===== config.mk =====
export PLATFORM = ihp-sg13g2
export DESIGN_NAME = word_vote_filter_flat
export DESIGN_NICKNAME = d
export VERILOG_FILES = /design/src/rtl/word_vote_if.sv /design/src/rtl/word_vote_filter.sv /design/src/flat_wrapper.sv
export SDC_FILE = /design/constraint.sdc
export NUM_CORES = 1
export LEC_CHECK = 0
export ABC_AREA = 1
export BUFFER_PORTS_ARGS = -buffer_cell sg13g2_buf_2
export CELL_PAD_IN_SITES_DETAIL_PLACEMENT = 0
export CELL_PAD_IN_SITES_GLOBAL_PLACEMENT = 1
export CORE_MARGIN = 24
export CORE_UTILIZATION = 45
export CTS_BUF_LIST = sg13g2_buf_4 sg13g2_buf_8 sg13g2_buf_16
export CTS_CLUSTER_SIZE = 8
export DETAILED_ROUTE_END_ITERATION = 8
export GPL_TIMING_DRIVEN = 0
export PLACE_DENSITY_LB_ADDON = 0.1
export SLEW_MARGIN = 5
export SYNTH_ARGS = -nofsm -noshare
export SYNTH_HDL_FRONTEND = slang
export SYNTH_SLANG_ARGS = --single-unit

===== constraint.sdc =====
create_clock -name clk -period 2.3 [get_ports clk]
set_input_delay 0.345 -clock clk [delete_from_list [all_inputs] [get_ports clk]]
set_output_delay 0.345 -clock clk [all_outputs]
set_load 0.1 [all_outputs]

===== src/rtl/word_vote_if.sv =====
// Bundle between the checker stage / display logic and the word vote filter.
// The master drives classification strobes and the abort; the slave (the
// filter) returns busy and the per-window word decision.
interface word_vote_if;
    logic        encode_valid;
    logic [19:0] encode;
    logic        clear;
    logic        busy;
    logic        word_valid;
    logic [4:0]  word_id;
    logic        word_reject;
    logic [3:0]  frame_errs;

    modport master (
        output encode_valid,
        output encode,
        output clear,
        input  busy,
        input  word_valid,
        input  word_id,
        input  word_reject,
        input  frame_errs
    );

    modport slave (
        input  encode_valid,
        input  encode,
        input  clear,
        output busy,
        output word_valid,
        output word_id,
        output word_reject,
        output frame_errs
    );
endinterface


===== src/rtl/word_vote_filter.sv =====
// Word vote filter: collects per-class votes from FRAMES one-hot checker
// results, then scans the 20 counters one per cycle to pick the class with the
// most votes (lowest index on ties) and issues one registered decision per
// window. A window whose winner has fewer than THRESH votes is rejected.
module word_vote_filter #(
    parameter int FRAMES = 8,
    parameter int THRESH = 5
) (
    input  logic          clk,
    input  logic          rst_n,
    word_vote_if.slave    bus
);

    localparam int          NCLASS     = 20;
    localparam logic [3:0]  LAST_FRAME = 4'(FRAMES - 1);
    localparam logic [3:0]  THRESH_CNT = 4'(THRESH);
    localparam logic [4:0]  LAST_IDX   = 5'(NCLASS - 1);

    typedef enum logic [1:0] {
        ST_COLLECT,
        ST_SCAN,
        ST_DONE
    } state_t;

    state_t       state_q, state_d;

    logic [3:0]   vote_w [NCLASS];
    logic [3:0]   err_q;
    logic [3:0]   frame_q;
    logic [4:0]   scan_idx_q;
    logic [3:0]   best_cnt_q;
    logic [4:0]   best_idx_q;
    logic [3:0]   scan_vote;

    logic         busy_q;
    logic         word_valid_q;
    logic [4:0]   word_id_q;
    logic         word_reject_q;
    logic [3:0]   frame_errs_q;

    logic         enc_onehot;
    logic         strobe_take;
    logic         window_end;
    logic         scan_step;
    logic         decide;

    // Strobe qualification: only COLLECT accepts strobes, and clear wins over
    // a simultaneous strobe. A DONE-exit edge is not COLLECT, so that strobe
    // is dropped as well.
    always_comb begin
        enc_onehot  = (bus.encode != 20'd0) &&
                      ((bus.encode & (bus.encode - 20'd1)) == 20'd0);
        strobe_take = (state_q == ST_COLLECT) && bus.encode_valid && !bus.clear;
        window_end  = strobe_take && (frame_q == LAST_FRAME);
        scan_step   = (state_q == ST_SCAN) && !bus.clear;
        decide      = (state_q == ST_DONE) && !bus.clear;
    end

    // FSM state register.
    always_ff @(posedge clk or negedge rst_n) begin
        if (!rst_n) begin
            state_q <= ST_COLLECT;
        end else begin
            state_q <= state_d;
        end
    end

    // FSM next-state: clear aborts SCAN/DONE back to COLLECT.
    always_comb begin
        state_d = state_q;
        case (state_q)
            ST_COLLECT: begin
                if (window_end) begin
                    state_d = ST_SCAN;
                end
            end
            ST_SCAN: begin
                if (bus.clear) begin
                    state_d = ST_COLLECT;
                end else if (scan_idx_q == LAST_IDX) begin
                    state_d = ST_DONE;
                end
            end
            ST_DONE: begin
                state_d = ST_COLLECT;
            end
            default: begin
                state_d = ST_COLLECT;
            end
        endcase
    end

    // One 4-bit vote counter per class; FRAMES <= 15 so none can wrap.
    // Counters are wiped on clear and when the decision is issued.
    generate
        for (genvar gi = 0; gi < NCLASS; gi++) begin : g_vote
            logic [3:0] cnt_q;

            // Count one-hot strobes that select this class.
            always_ff @(posedge clk or negedge rst_n) begin
                if (!rst_n) begin
                    cnt_q <= 4'd0;
                end else if (bus.clear || (state_q == ST_DONE)) begin
                    cnt_q <= 4'd0;
                end else if (strobe_take && enc_onehot && bus.encode[gi]) begin
                    cnt_q <= cnt_q + 4'd1;
                end
            end

            assign vote_w[gi] = cnt_q;
        end
    endgenerate

    // Count non-one-hot strobes in the window, saturating at 15.
    always_ff @(posedge clk or negedge rst_n) begin
        if (!rst_n) begin
            err_q <= 4'd0;
        end else if (bus.clear || (state_q == ST_DONE)) begin
            err_q <= 4'd0;
        end else if (strobe_take && !enc_onehot && (err_q != 4'hF)) begin
            err_q <= err_q + 4'd1;
        end
    end

    // Count accepted strobes; wraps to 0 on the strobe that closes the window.
    always_ff @(posedge clk or negedge rst_n) begin
        if (!rst_n) begin
            frame_q <= 4'd0;
        end else if (bus.clear) begin
            frame_q <= 4'd0;
        end else if (strobe_take) begin
            frame_q <= (frame_q == LAST_FRAME) ? 4'd0 : frame_q + 4'd1;
        end
    end

    // Read port into the vote counters for the class currently being scanned.
    always_comb begin
        scan_vote = 4'd0;
        for (int k = 0; k < NCLASS; k++) begin
            if (scan_idx_q == 5'(k)) begin
                scan_vote = vote_w[k];
            end
        end
    end

    // Sequential max search; strict compare keeps the lowest index on ties.
    always_ff @(posedge clk or negedge rst_n) begin
        if (!rst_n) begin
            scan_idx_q <= 5'd0;
            best_cnt_q <= 4'd0;
            best_idx_q <= 5'd0;
        end else if (bus.clear || window_end) begin
            scan_idx_q <= 5'd0;
            best_cnt_q <= 4'd0;
            best_idx_q <= 5'd0;
        end else if (scan_step) begin
            if (scan_vote > best_cnt_q) begin
                best_cnt_q <= scan_vote;
                best_idx_q <= scan_idx_q;
            end
            if (scan_idx_q != LAST_IDX) begin
                scan_idx_q <= scan_idx_q + 5'd1;
            end
        end
    end

    // Registered decision outputs; values hold until the next decision.
    always_ff @(posedge clk or negedge rst_n) begin
        if (!rst_n) begin
            busy_q        <= 1'b0;
            word_valid_q  <= 1'b0;
            word_id_q     <= 5'd0;
            word_reject_q <= 1'b0;
            frame_errs_q  <= 4'd0;
        end else begin
            busy_q       <= (state_d != ST_COLLECT);
            word_valid_q <= decide;
            if (decide) begin
                frame_errs_q <= err_q;
                if (best_cnt_q >= THRESH_CNT) begin
                    word_id_q     <= best_idx_q + 5'd1;
                    word_reject_q <= 1'b0;
                end else begin
                    word_id_q     <= 5'd0;
                    word_reject_q <= 1'b1;
                end
            end
        end
    end

    assign bus.busy        = busy_q;
    assign bus.word_valid  = word_valid_q;
    assign bus.word_id     = word_id_q;
    assign bus.word_reject = word_reject_q;
    assign bus.frame_errs  = frame_errs_q;

endmodule


===== src/flat_wrapper.sv =====
// flat-port wrapper written by rule: the top's interface ports become plain ports
module word_vote_filter_flat 
#(
    parameter int FRAMES = 8,
    parameter int THRESH = 5
)
  (clk, rst_n, bus_encode_valid, bus_encode, bus_clear, bus_busy, bus_word_valid, bus_word_id, bus_word_reject, bus_frame_errs);
  word_vote_if bus_i ();
  input  logic clk;
  input  logic rst_n;
  input wire logic [$bits(bus_i.encode_valid)-1:0] bus_encode_valid;
  input wire logic [$bits(bus_i.encode)-1:0] bus_encode;
  input wire logic [$bits(bus_i.clear)-1:0] bus_clear;
  output wire logic [$bits(bus_i.busy)-1:0] bus_busy;
  output wire logic [$bits(bus_i.word_valid)-1:0] bus_word_valid;
  output wire logic [$bits(bus_i.word_id)-1:0] bus_word_id;
  output wire logic [$bits(bus_i.word_reject)-1:0] bus_word_reject;
  output wire logic [$bits(bus_i.frame_errs)-1:0] bus_frame_errs;
  assign bus_i.encode_valid = bus_encode_valid;
  assign bus_i.encode = bus_encode;
  assign bus_i.clear = bus_clear;
  assign bus_busy = bus_i.busy;
  assign bus_word_valid = bus_i.word_valid;
  assign bus_word_id = bus_i.word_id;
  assign bus_word_reject = bus_i.word_reject;
  assign bus_frame_errs = bus_i.frame_errs;
  word_vote_filter #(.FRAMES(FRAMES), .THRESH(THRESH)) u_core (.clk(clk), .rst_n(rst_n), .bus(bus_i));
endmodule

==> results of run 1 <==
[power by group]
group	internal, mW	total [mW]	switching, mW
logic	0.0547	0.209	0.154
registers	2.74	2.75	0.00434
clock network	2.07	2.92	0.843
[final cells by class]
type	count	area, sq um	area share, %
Buffer	59	764	4.92
Clock buffer	49	1500	9.68
Clock inverter	12	65.3	0.420
Inverter	105	572	3.68
Multi-Input combinational cell	668	6130	39.4
Sequential cell	116	5680	36.6
Timing Repair Buffer	90	824	5.30
[state kept, by name, indices dropped and copies added (netlist names)]
name and count:
u_core.bus.busy 1, u_core.bus.word_valid 1, u_core.bus.frame_errs 4, u_core.err_q 4, u_core.bus.word_id 5, u_core.scan_idx_q 5, u_core.best_cnt_q 4, u_core.state_q 2
u_core.bus.word_reject 1, u_core.g_vote.cnt_q 80, u_core.best_idx_q 5, u_core.frame_q 4
[synthesized netlist by cell type, drive strengths merged]
| cell | count | area share, % |
|---|---|---|
| nand2 | 162 | 9.0 |
| nor4 | 3 | 0.25 |
| and4 | 1 | 0.11 |
| nand4 | 26 | 2.2 |
| xor2 | 25 | 2.8 |
| nand2b | 7 | 0.49 |
| a221oi | 2 | 0.22 |
| o21ai | 18 | 1.2 |
| and3 | 4 | 0.39 |
| inv | 105 | 4.4 |
| nor2 | 77 | 4.3 |
| mux2 | 1 | 0.14 |
| or4 | 1 | 0.11 |
| dfrbpq | 116 | 43 |
| and2 | 7 | 0.49 |
| or2 | 1 | 0.069 |
| nand3 | 198 | 14 |
| nand3b | 2 | 0.19 |
| nor3 | 43 | 3.4 |
| nor2b | 21 | 1.5 |
| buf | 59 | 5.8 |
| a21o | 1 | 0.097 |
| a22oi | 9 | 0.75 |
| a21oi | 42 | 2.9 |
| xnor2 | 17 | 1.9 |
[cells by family (layout without fill, tap and decap cells)]
group | count (synthesis) | count (layout) | share of synthesized area [%]
AOI/OAI and AO/OA | 72 | 72 | 5.23
xor gates and xnor gates | 42 | 42 | 4.67
buffers and inverters | 164 | 315 | 10.2
DFF | 116 | 116 | 43.5
muxes | 1 | 1 | 0.139
and+or+nand+nor | 553 | 553 | 36.3
[worst min-delay path by stage]
stage / to / depth (start not counted) / startpoint / slack, ps
finish: u_core.g_vote[10].cnt_q[3] / 3 / bus_encode[10] / 160
global route: u_core.g_vote[4].cnt_q[0] / 3 / bus_encode[4] / 140
CTS: u_core.g_vote[10].cnt_q[3] / 3 / bus_encode[10] / 140
detailed placement: u_core.frame_q[3] / 1 / u_core.frame_q[3] / 270
global placement: u_core.frame_q[3] / 1 / u_core.frame_q[3] / 270
floorplan: u_core.frame_q[3] / 1 / u_core.frame_q[3] / 260
[stage by stage]
stage                     std cells  utilization, %  setup slack [ps]
after global routing           1099            54.8             -33.5
after CTS                      1082            53.8              13.2
after floorplan                 948               -               303
final                          1099            54.8               130
after detailed placement       1018            48.0              -827
after global placement          967            46.7              -106
[routing by layer]
metal / wire length, um / global-route usage, % / vias up
Metal5: 120 / 0 / -
Metal4: 982 / 0.239 / 14
Metal1: - / - / 3516
Metal3: 15500 / 15.5 / 158
Metal2: 16700 / 21.5 / 3263
[worst reg2reg max path, delay by kind of cell (launching register included)]
| kind | cells | stage delay, ps |
|---|---|---|
| AND/OR/NAND/NOR | 13 | 1270 |
| buffers and inverters | 4 | 470 |
| flip-flops | 1 | 160 |
| AO/OA/AOI/OAI | 1 | 110 |
[cell usage in the layout (no fill, tap or decap), types with 19 or more instances in the layout]
cell / count
dfrbpq_1: 116
nand4_1: 26
a21oi_1: 41
nor3_1: 31
buf_1: 78
buf_8: 53
xor2_1: 25
buf_2: 35
inv_1: 117
nor2b_1: 19
nand2_1: 158
nor2_1: 68
nand3_1: 198
[what timing repair did]
item                                    CTS  global route
resized for setup                        12            23
pin swaps                                 3            19
setup buffers                             3            17
endpoints found under the setup margin   90            83
==> results.py, run 1 <==
metrics = {
    "sta": {
        "worstMarginPinSlew_ps": 394,
        "min_period_ps": 2170,
        "finalHoldViolCount": 0,
        "fin_skew_ps": 5.40,
        "rsz0062_at_grt": "yes",
        "max_freq_ghz": 0.461,
        "timing.hold.ws_ps": 163,
        "fin_tns_setup_ps": 0,
        "period_share_pct": 94.3,
        "slew_violations": 0,
        "slew_headroom_pct": 84.3,
        "setup_violations": 0,
        "drv_fanout": 1,
    },
    "outcome": {
        "violations": "max-fanout violations",
        "outcome": "finished with violations",
    },
    "critical_path": {
        "startpoint_type": "input pin",
        "crit_type": "input pin to flip-flop",
        "cp_max_fo": 8,
        "r2r-end": "u_core.best_idx_q[3]",
        "startpoint": "bus_encode[1]",
        "crit_path_end_kind": "flip-flop",
        "crit_top_cell": "buf_8",
        "rrSetupSlack_ps": 180,
        "slowest_delay_ps": 180,
        "critPathTopFamily": "simple AND/OR/NAND/NOR gates",
        "cp_num_buf_inv": 7,
        "cp_num_cells": 19,
        "crit_chain": "buf_2, nor2_2, nand4_1, nor3_2, nand4_1, buf_4, nor3_2, nand3_1, nand2b_1, nor2b_2, nand3_1, buf_8, buf_8, nor2_2, buf_8, buf_8, buf_4, nand4_1, nand2_1",
        "r2r_start": "u_core.scan_idx_q[1]",
        "arrival_ps": 2420,
        "setup.worst_path.end": "u_core.g_vote[6].cnt_q[0]",
        "critPathRequiredTime_ps": 2550,
        "rr_worst_depth": 18,
        "slowest_stage": "nand4_1",
    },
    "die": {
        "start_util_pct": 46.1,
        "die-area_sq_um": 47700,
        "core_area_sq_um": 28300,
        "num_tap_cells": 0,
        "rows": 44,
        "dieWidth_um": 218,
        "fp.dieH_um": 218,
        "io_pins": 36,
    },
    "synth": {
        "synth.distinct_cells": 31,
        "synth_seq_cells": 116,
        "syn-cell-area_sq_um": 13100,
        "synth.avg_cell_area_sq_um": 13.8,
        "ys_warn_count": 1,
        "seq_area_frac_synth_pct": 43.5,
        "syn_inst": 948,
        "syn_nets": 972,
    },
    "route": {
        "routed_via_density": 6.32,
        "wl_um": 33200,
        "ant_nets": 0,
        "routedWlPerCell_um": 30.3,
        "vias": 6951,
        "firstDrtPassIters": 5,
        "drc": 0,
        "dr.first_iter.drc_count": 400,
    },
    "place": {
        "gp_congestion": 0.533,
        "post_dp_cell_area_sq_um": 13600,
        "portBuffers": 19,
        "hpwl_um": 25600,
    },
    "pwr": {
        "leakage_nw": 884,
        "irDropWorstVdd_v": 0.0121,
        "p_total_mw": 5.87,
        "powerDensity_nw_per_um2": 378,
    },
    "final_layout": {
        "fin_area_sq_um": 15500,
        "syn_to_final_growth_pct": 18.9,
        "antenna_cells": 0,
        "layout-drive-gt1-share_pct": 13.5,
        "finalNetCount": 1113,
        "fillers": 1644,
    },
    "job": {
        "maxCapViolCount": 0,
    },
    "global_route": {
        "grt_max_degree": 17,
        "grt_pass1_vias": 6749,
        "antenna_found_initial": 0,
        "grt_first_pass_wirelength_um": 48600,
        "grt_remaining_overflow": 0,
        "grt_use_total_pct": 9.14,
    },
    "clock_tree": {
        "clock_sink_count": 116,
        "postCtsHoldBufs": 0,
        "clk_path_buf_depth": 3,
        "cts_tree": "done",
        "path_clk_slew_ps": 20,
        "cts-root-buf": "buf_8",
        "cts-buffers-inserted": 49,
        "cts_max_level": 5,
        "clk_latency_ps": 370,
    },
    "hold_path": {
        "hp-class": "input pin to flip-flop",
    },
}
(Power assumes the default switching activity.)
==> inputs of run 2 (changes only) <==
Settings changed: CELL_PAD_IN_SITES_DETAIL_PLACEMENT 0 to 1, CELL_PAD_IN_SITES_GLOBAL_PLACEMENT 1 to 2, CORE_UTILIZATION 45 to 40, CTS_BUF_LIST sg13g2_buf_4 sg13g2_buf_8 sg13g2_buf_16 to unset.
==> run 2 against run 1 <==
Compared with the run above:
- the flow still finishes with violations (max-fanout violations)
- die area increased by 9.7%
- worst hold slack worse by 0.89 ps
- sequential power is essentially flat
- critical path type unchanged
- critical endpoint is now u_core.g_vote[9].cnt_q[3]
==> results.py, run 2 (synthesis gave the netlist of run 1 again) <==
metrics = {
    "outcome": {
        "outcome": "finished with violations",
        "violations": "max-fanout violations",
    },
    "critical_path": {
        "slowest_stage": "nand4_1",
        "cp_num_buf_inv": 10,
        "crit_path_end_kind": "flip-flop",
        "arrival_ps": 2430,
        "crit_chain": "buf_8, buf_4, inv_1, nand4_1, nor3_2, buf_1, buf_1, nor2_1, nor2b_1, nand3_1, nor2_1, nand2_1, nor2_1, nand2_1, nor2b_1, nand3_1, buf_8, buf_8, nor2_2, buf_8, buf_8, buf_4, nand3_1, nand2_1",
        "slowest_delay_ps": 180,
        "crit_type": "input pin to flip-flop",
        "critPathRequiredTime_ps": 2540,
        "cp_max_fo": 8,
        "critPathTopFamily": "simple AND/OR/NAND/NOR gates",
        "crit_top_cell": "buf_8",
        "startpoint_type": "input pin",
    },
    "route": {
        "routed_via_density": 6.28,
        "dr.first_iter.drc_count": 356,
        "wl_um": 36300,
        "routedWlPerCell_um": 33.0,
        "drc": 0,
        "firstDrtPassIters": 5,
        "ant_nets": 0,
        "vias": 6923,
    },
    "pwr": {
        "leakage_nw": 1020,
        "irDropWorstVdd_v": 0.00714,
        "powerDensity_nw_per_um2": 376,
    },
    "place": {
        "portBuffers": 19,
        "placedCellCount": 1016,
        "hpwl_um": 28000,
        "gp_congestion": 0.489,
        "post_dp_cell_area_sq_um": 13600,
    },
    "final_layout": {
        "regMostFlops": "u_core.g_vote.cnt_q",
        "finalNetCount": 1117,
        "stdcell_count": 1103,
        "layout-drive-gt1-share_pct": 14.1,
        "syn_to_final_growth_pct": 19.7,
        "final_common_cell": "nand3_1",
        "layout_common_cells": "198 x nand3_1, 156 x nand2_1, 117 x inv_1",
        "largest_reg_flops": 80,
        "antenna_cells": 0,
        "fin_area_sq_um": 15600,
    },
    "sta": {
        "finalHoldViolCount": 0,
        "rsz0062_at_grt": "no",
        "slew_violations": 0,
        "max_freq_ghz": 0.458,
        "period_share_pct": 94.9,
        "slew_headroom_pct": 86.2,
        "fin_tns_setup_ps": 0,
        "drv_fanout": 1,
        "worstMarginPinSlew_ps": 346,
        "setup_violations": 0,
        "fin_skew_ps": 10.7,
        "timing.hold.ws_ps": 162,
        "min_period_ps": 2180,
    },
    "job": {
        "maxCapViolCount": 0,
    },
    "die": {
        "start_util_pct": 40.8,
        "num_tap_cells": 0,
        "die-area_sq_um": 52300,
        "rows": 47,
        "dieWidth_um": 229,
        "core_area_sq_um": 32100,
        "fp.dieH_um": 229,
        "io_pins": 36,
    },
    "clock_tree": {
        "cts-buffers-inserted": 49,
        "clock_sink_count": 116,
        "clk_latency_ps": 370,
        "cts_tree": "done",
        "clk_path_buf_depth": 3,
        "cts_max_level": 5,
        "postCtsHoldBufs": 0,
        "cts-root-buf": "buf_8",
        "path_clk_slew_ps": 20,
    },
    "hold_path": {
        "hp-class": "input pin to flip-flop",
    },
    "global_route": {
        "antenna_found_initial": 0,
        "grt_pass1_vias": 7250,
        "grt_use_total_pct": 9.33,
        "grt_max_degree": 17,
        "grt_first_pass_wirelength_um": 54100,
        "grt_remaining_overflow": 0,
    },
}
-- run 2: cell type report --
type,instances,area (sq um)
clock inverters,12,65.3
clock buffers,49,1500
flip-flops and latches,116,5680
plain buffers,58,757
inverters,105,572
repair buffers,95,927
multi-input cells,668,6140
fillers,2260,16400
-- run 2: path summary, 6_finish.rpt --
path	end	startpoint	cells after the start	slack [ps]
min in group asynchronous	u_core.g_vote[0].cnt_q[0]	rst_n	2	370
setup reg to reg	u_core.best_idx_q[2]	u_core.scan_idx_q[2]	18	170
setup / recovery	u_core.g_vote[9].cnt_q[3]	bus_encode[4]	24	120
max in group asynchronous	u_core.g_vote[4].cnt_q[0]	rst_n	4	1260
hold reg to reg	u_core.frame_q[3]	u_core.frame_q[3]	1	280
hold / removal	u_core.g_vote[4].cnt_q[0]	bus_encode[4]	3	160
-- run 2: worst register-to-register path: stages (launching register included) --
cell and delay, ps:
dfrbpq_1 160, buf_2 110, nor2_2 180, nand2_2 140, nor2_2 170, inv_1 130
nor2_1 120, nor4_1 80, nand4_1 60, buf_4 110, nand2b_1 60, o21ai_1 90
nand2_1 60, nand2_1 40, buf_2 80, buf_1 160, nand2_2 150, nand3_1 70
nand2_1 50
-- run 2: timing repair --
action                     CTS  global route
setup endpoints to repair   88            79
setup buffers                7            20
resized for setup           14            27
pin swaps                    6            24
cloned                       0             0
-- run 2: per-stage QoR --
stage	setup slack [ps]	total power, mW	utilization [%]
6_report	116	5.89	48.8
3_3_place_gp	-150	2.97	41.3
5_1_grt	3.17	6.02	48.8
4_1_cts	0.735	5.90	47.7
2_1_floorplan	303	2.88	-
3_5_place_dp	-827	2.98	42.4
-- run 2: per-layer routing --
layer	GRT usage, %	up-vias	wire (um)
Metal5	0	-	0
Metal4	0.0505	2	903
Metal3	15.3	139	16600
Metal2	22.7	3251	18900
Metal1	-	3531	-
-- run 2: where the power goes --
part           switching [mW]  internal (mW)  total, mW
clock                   0.855           2.07       2.93
sequential            0.00447           2.74       2.75
combinational           0.157         0.0536      0.211
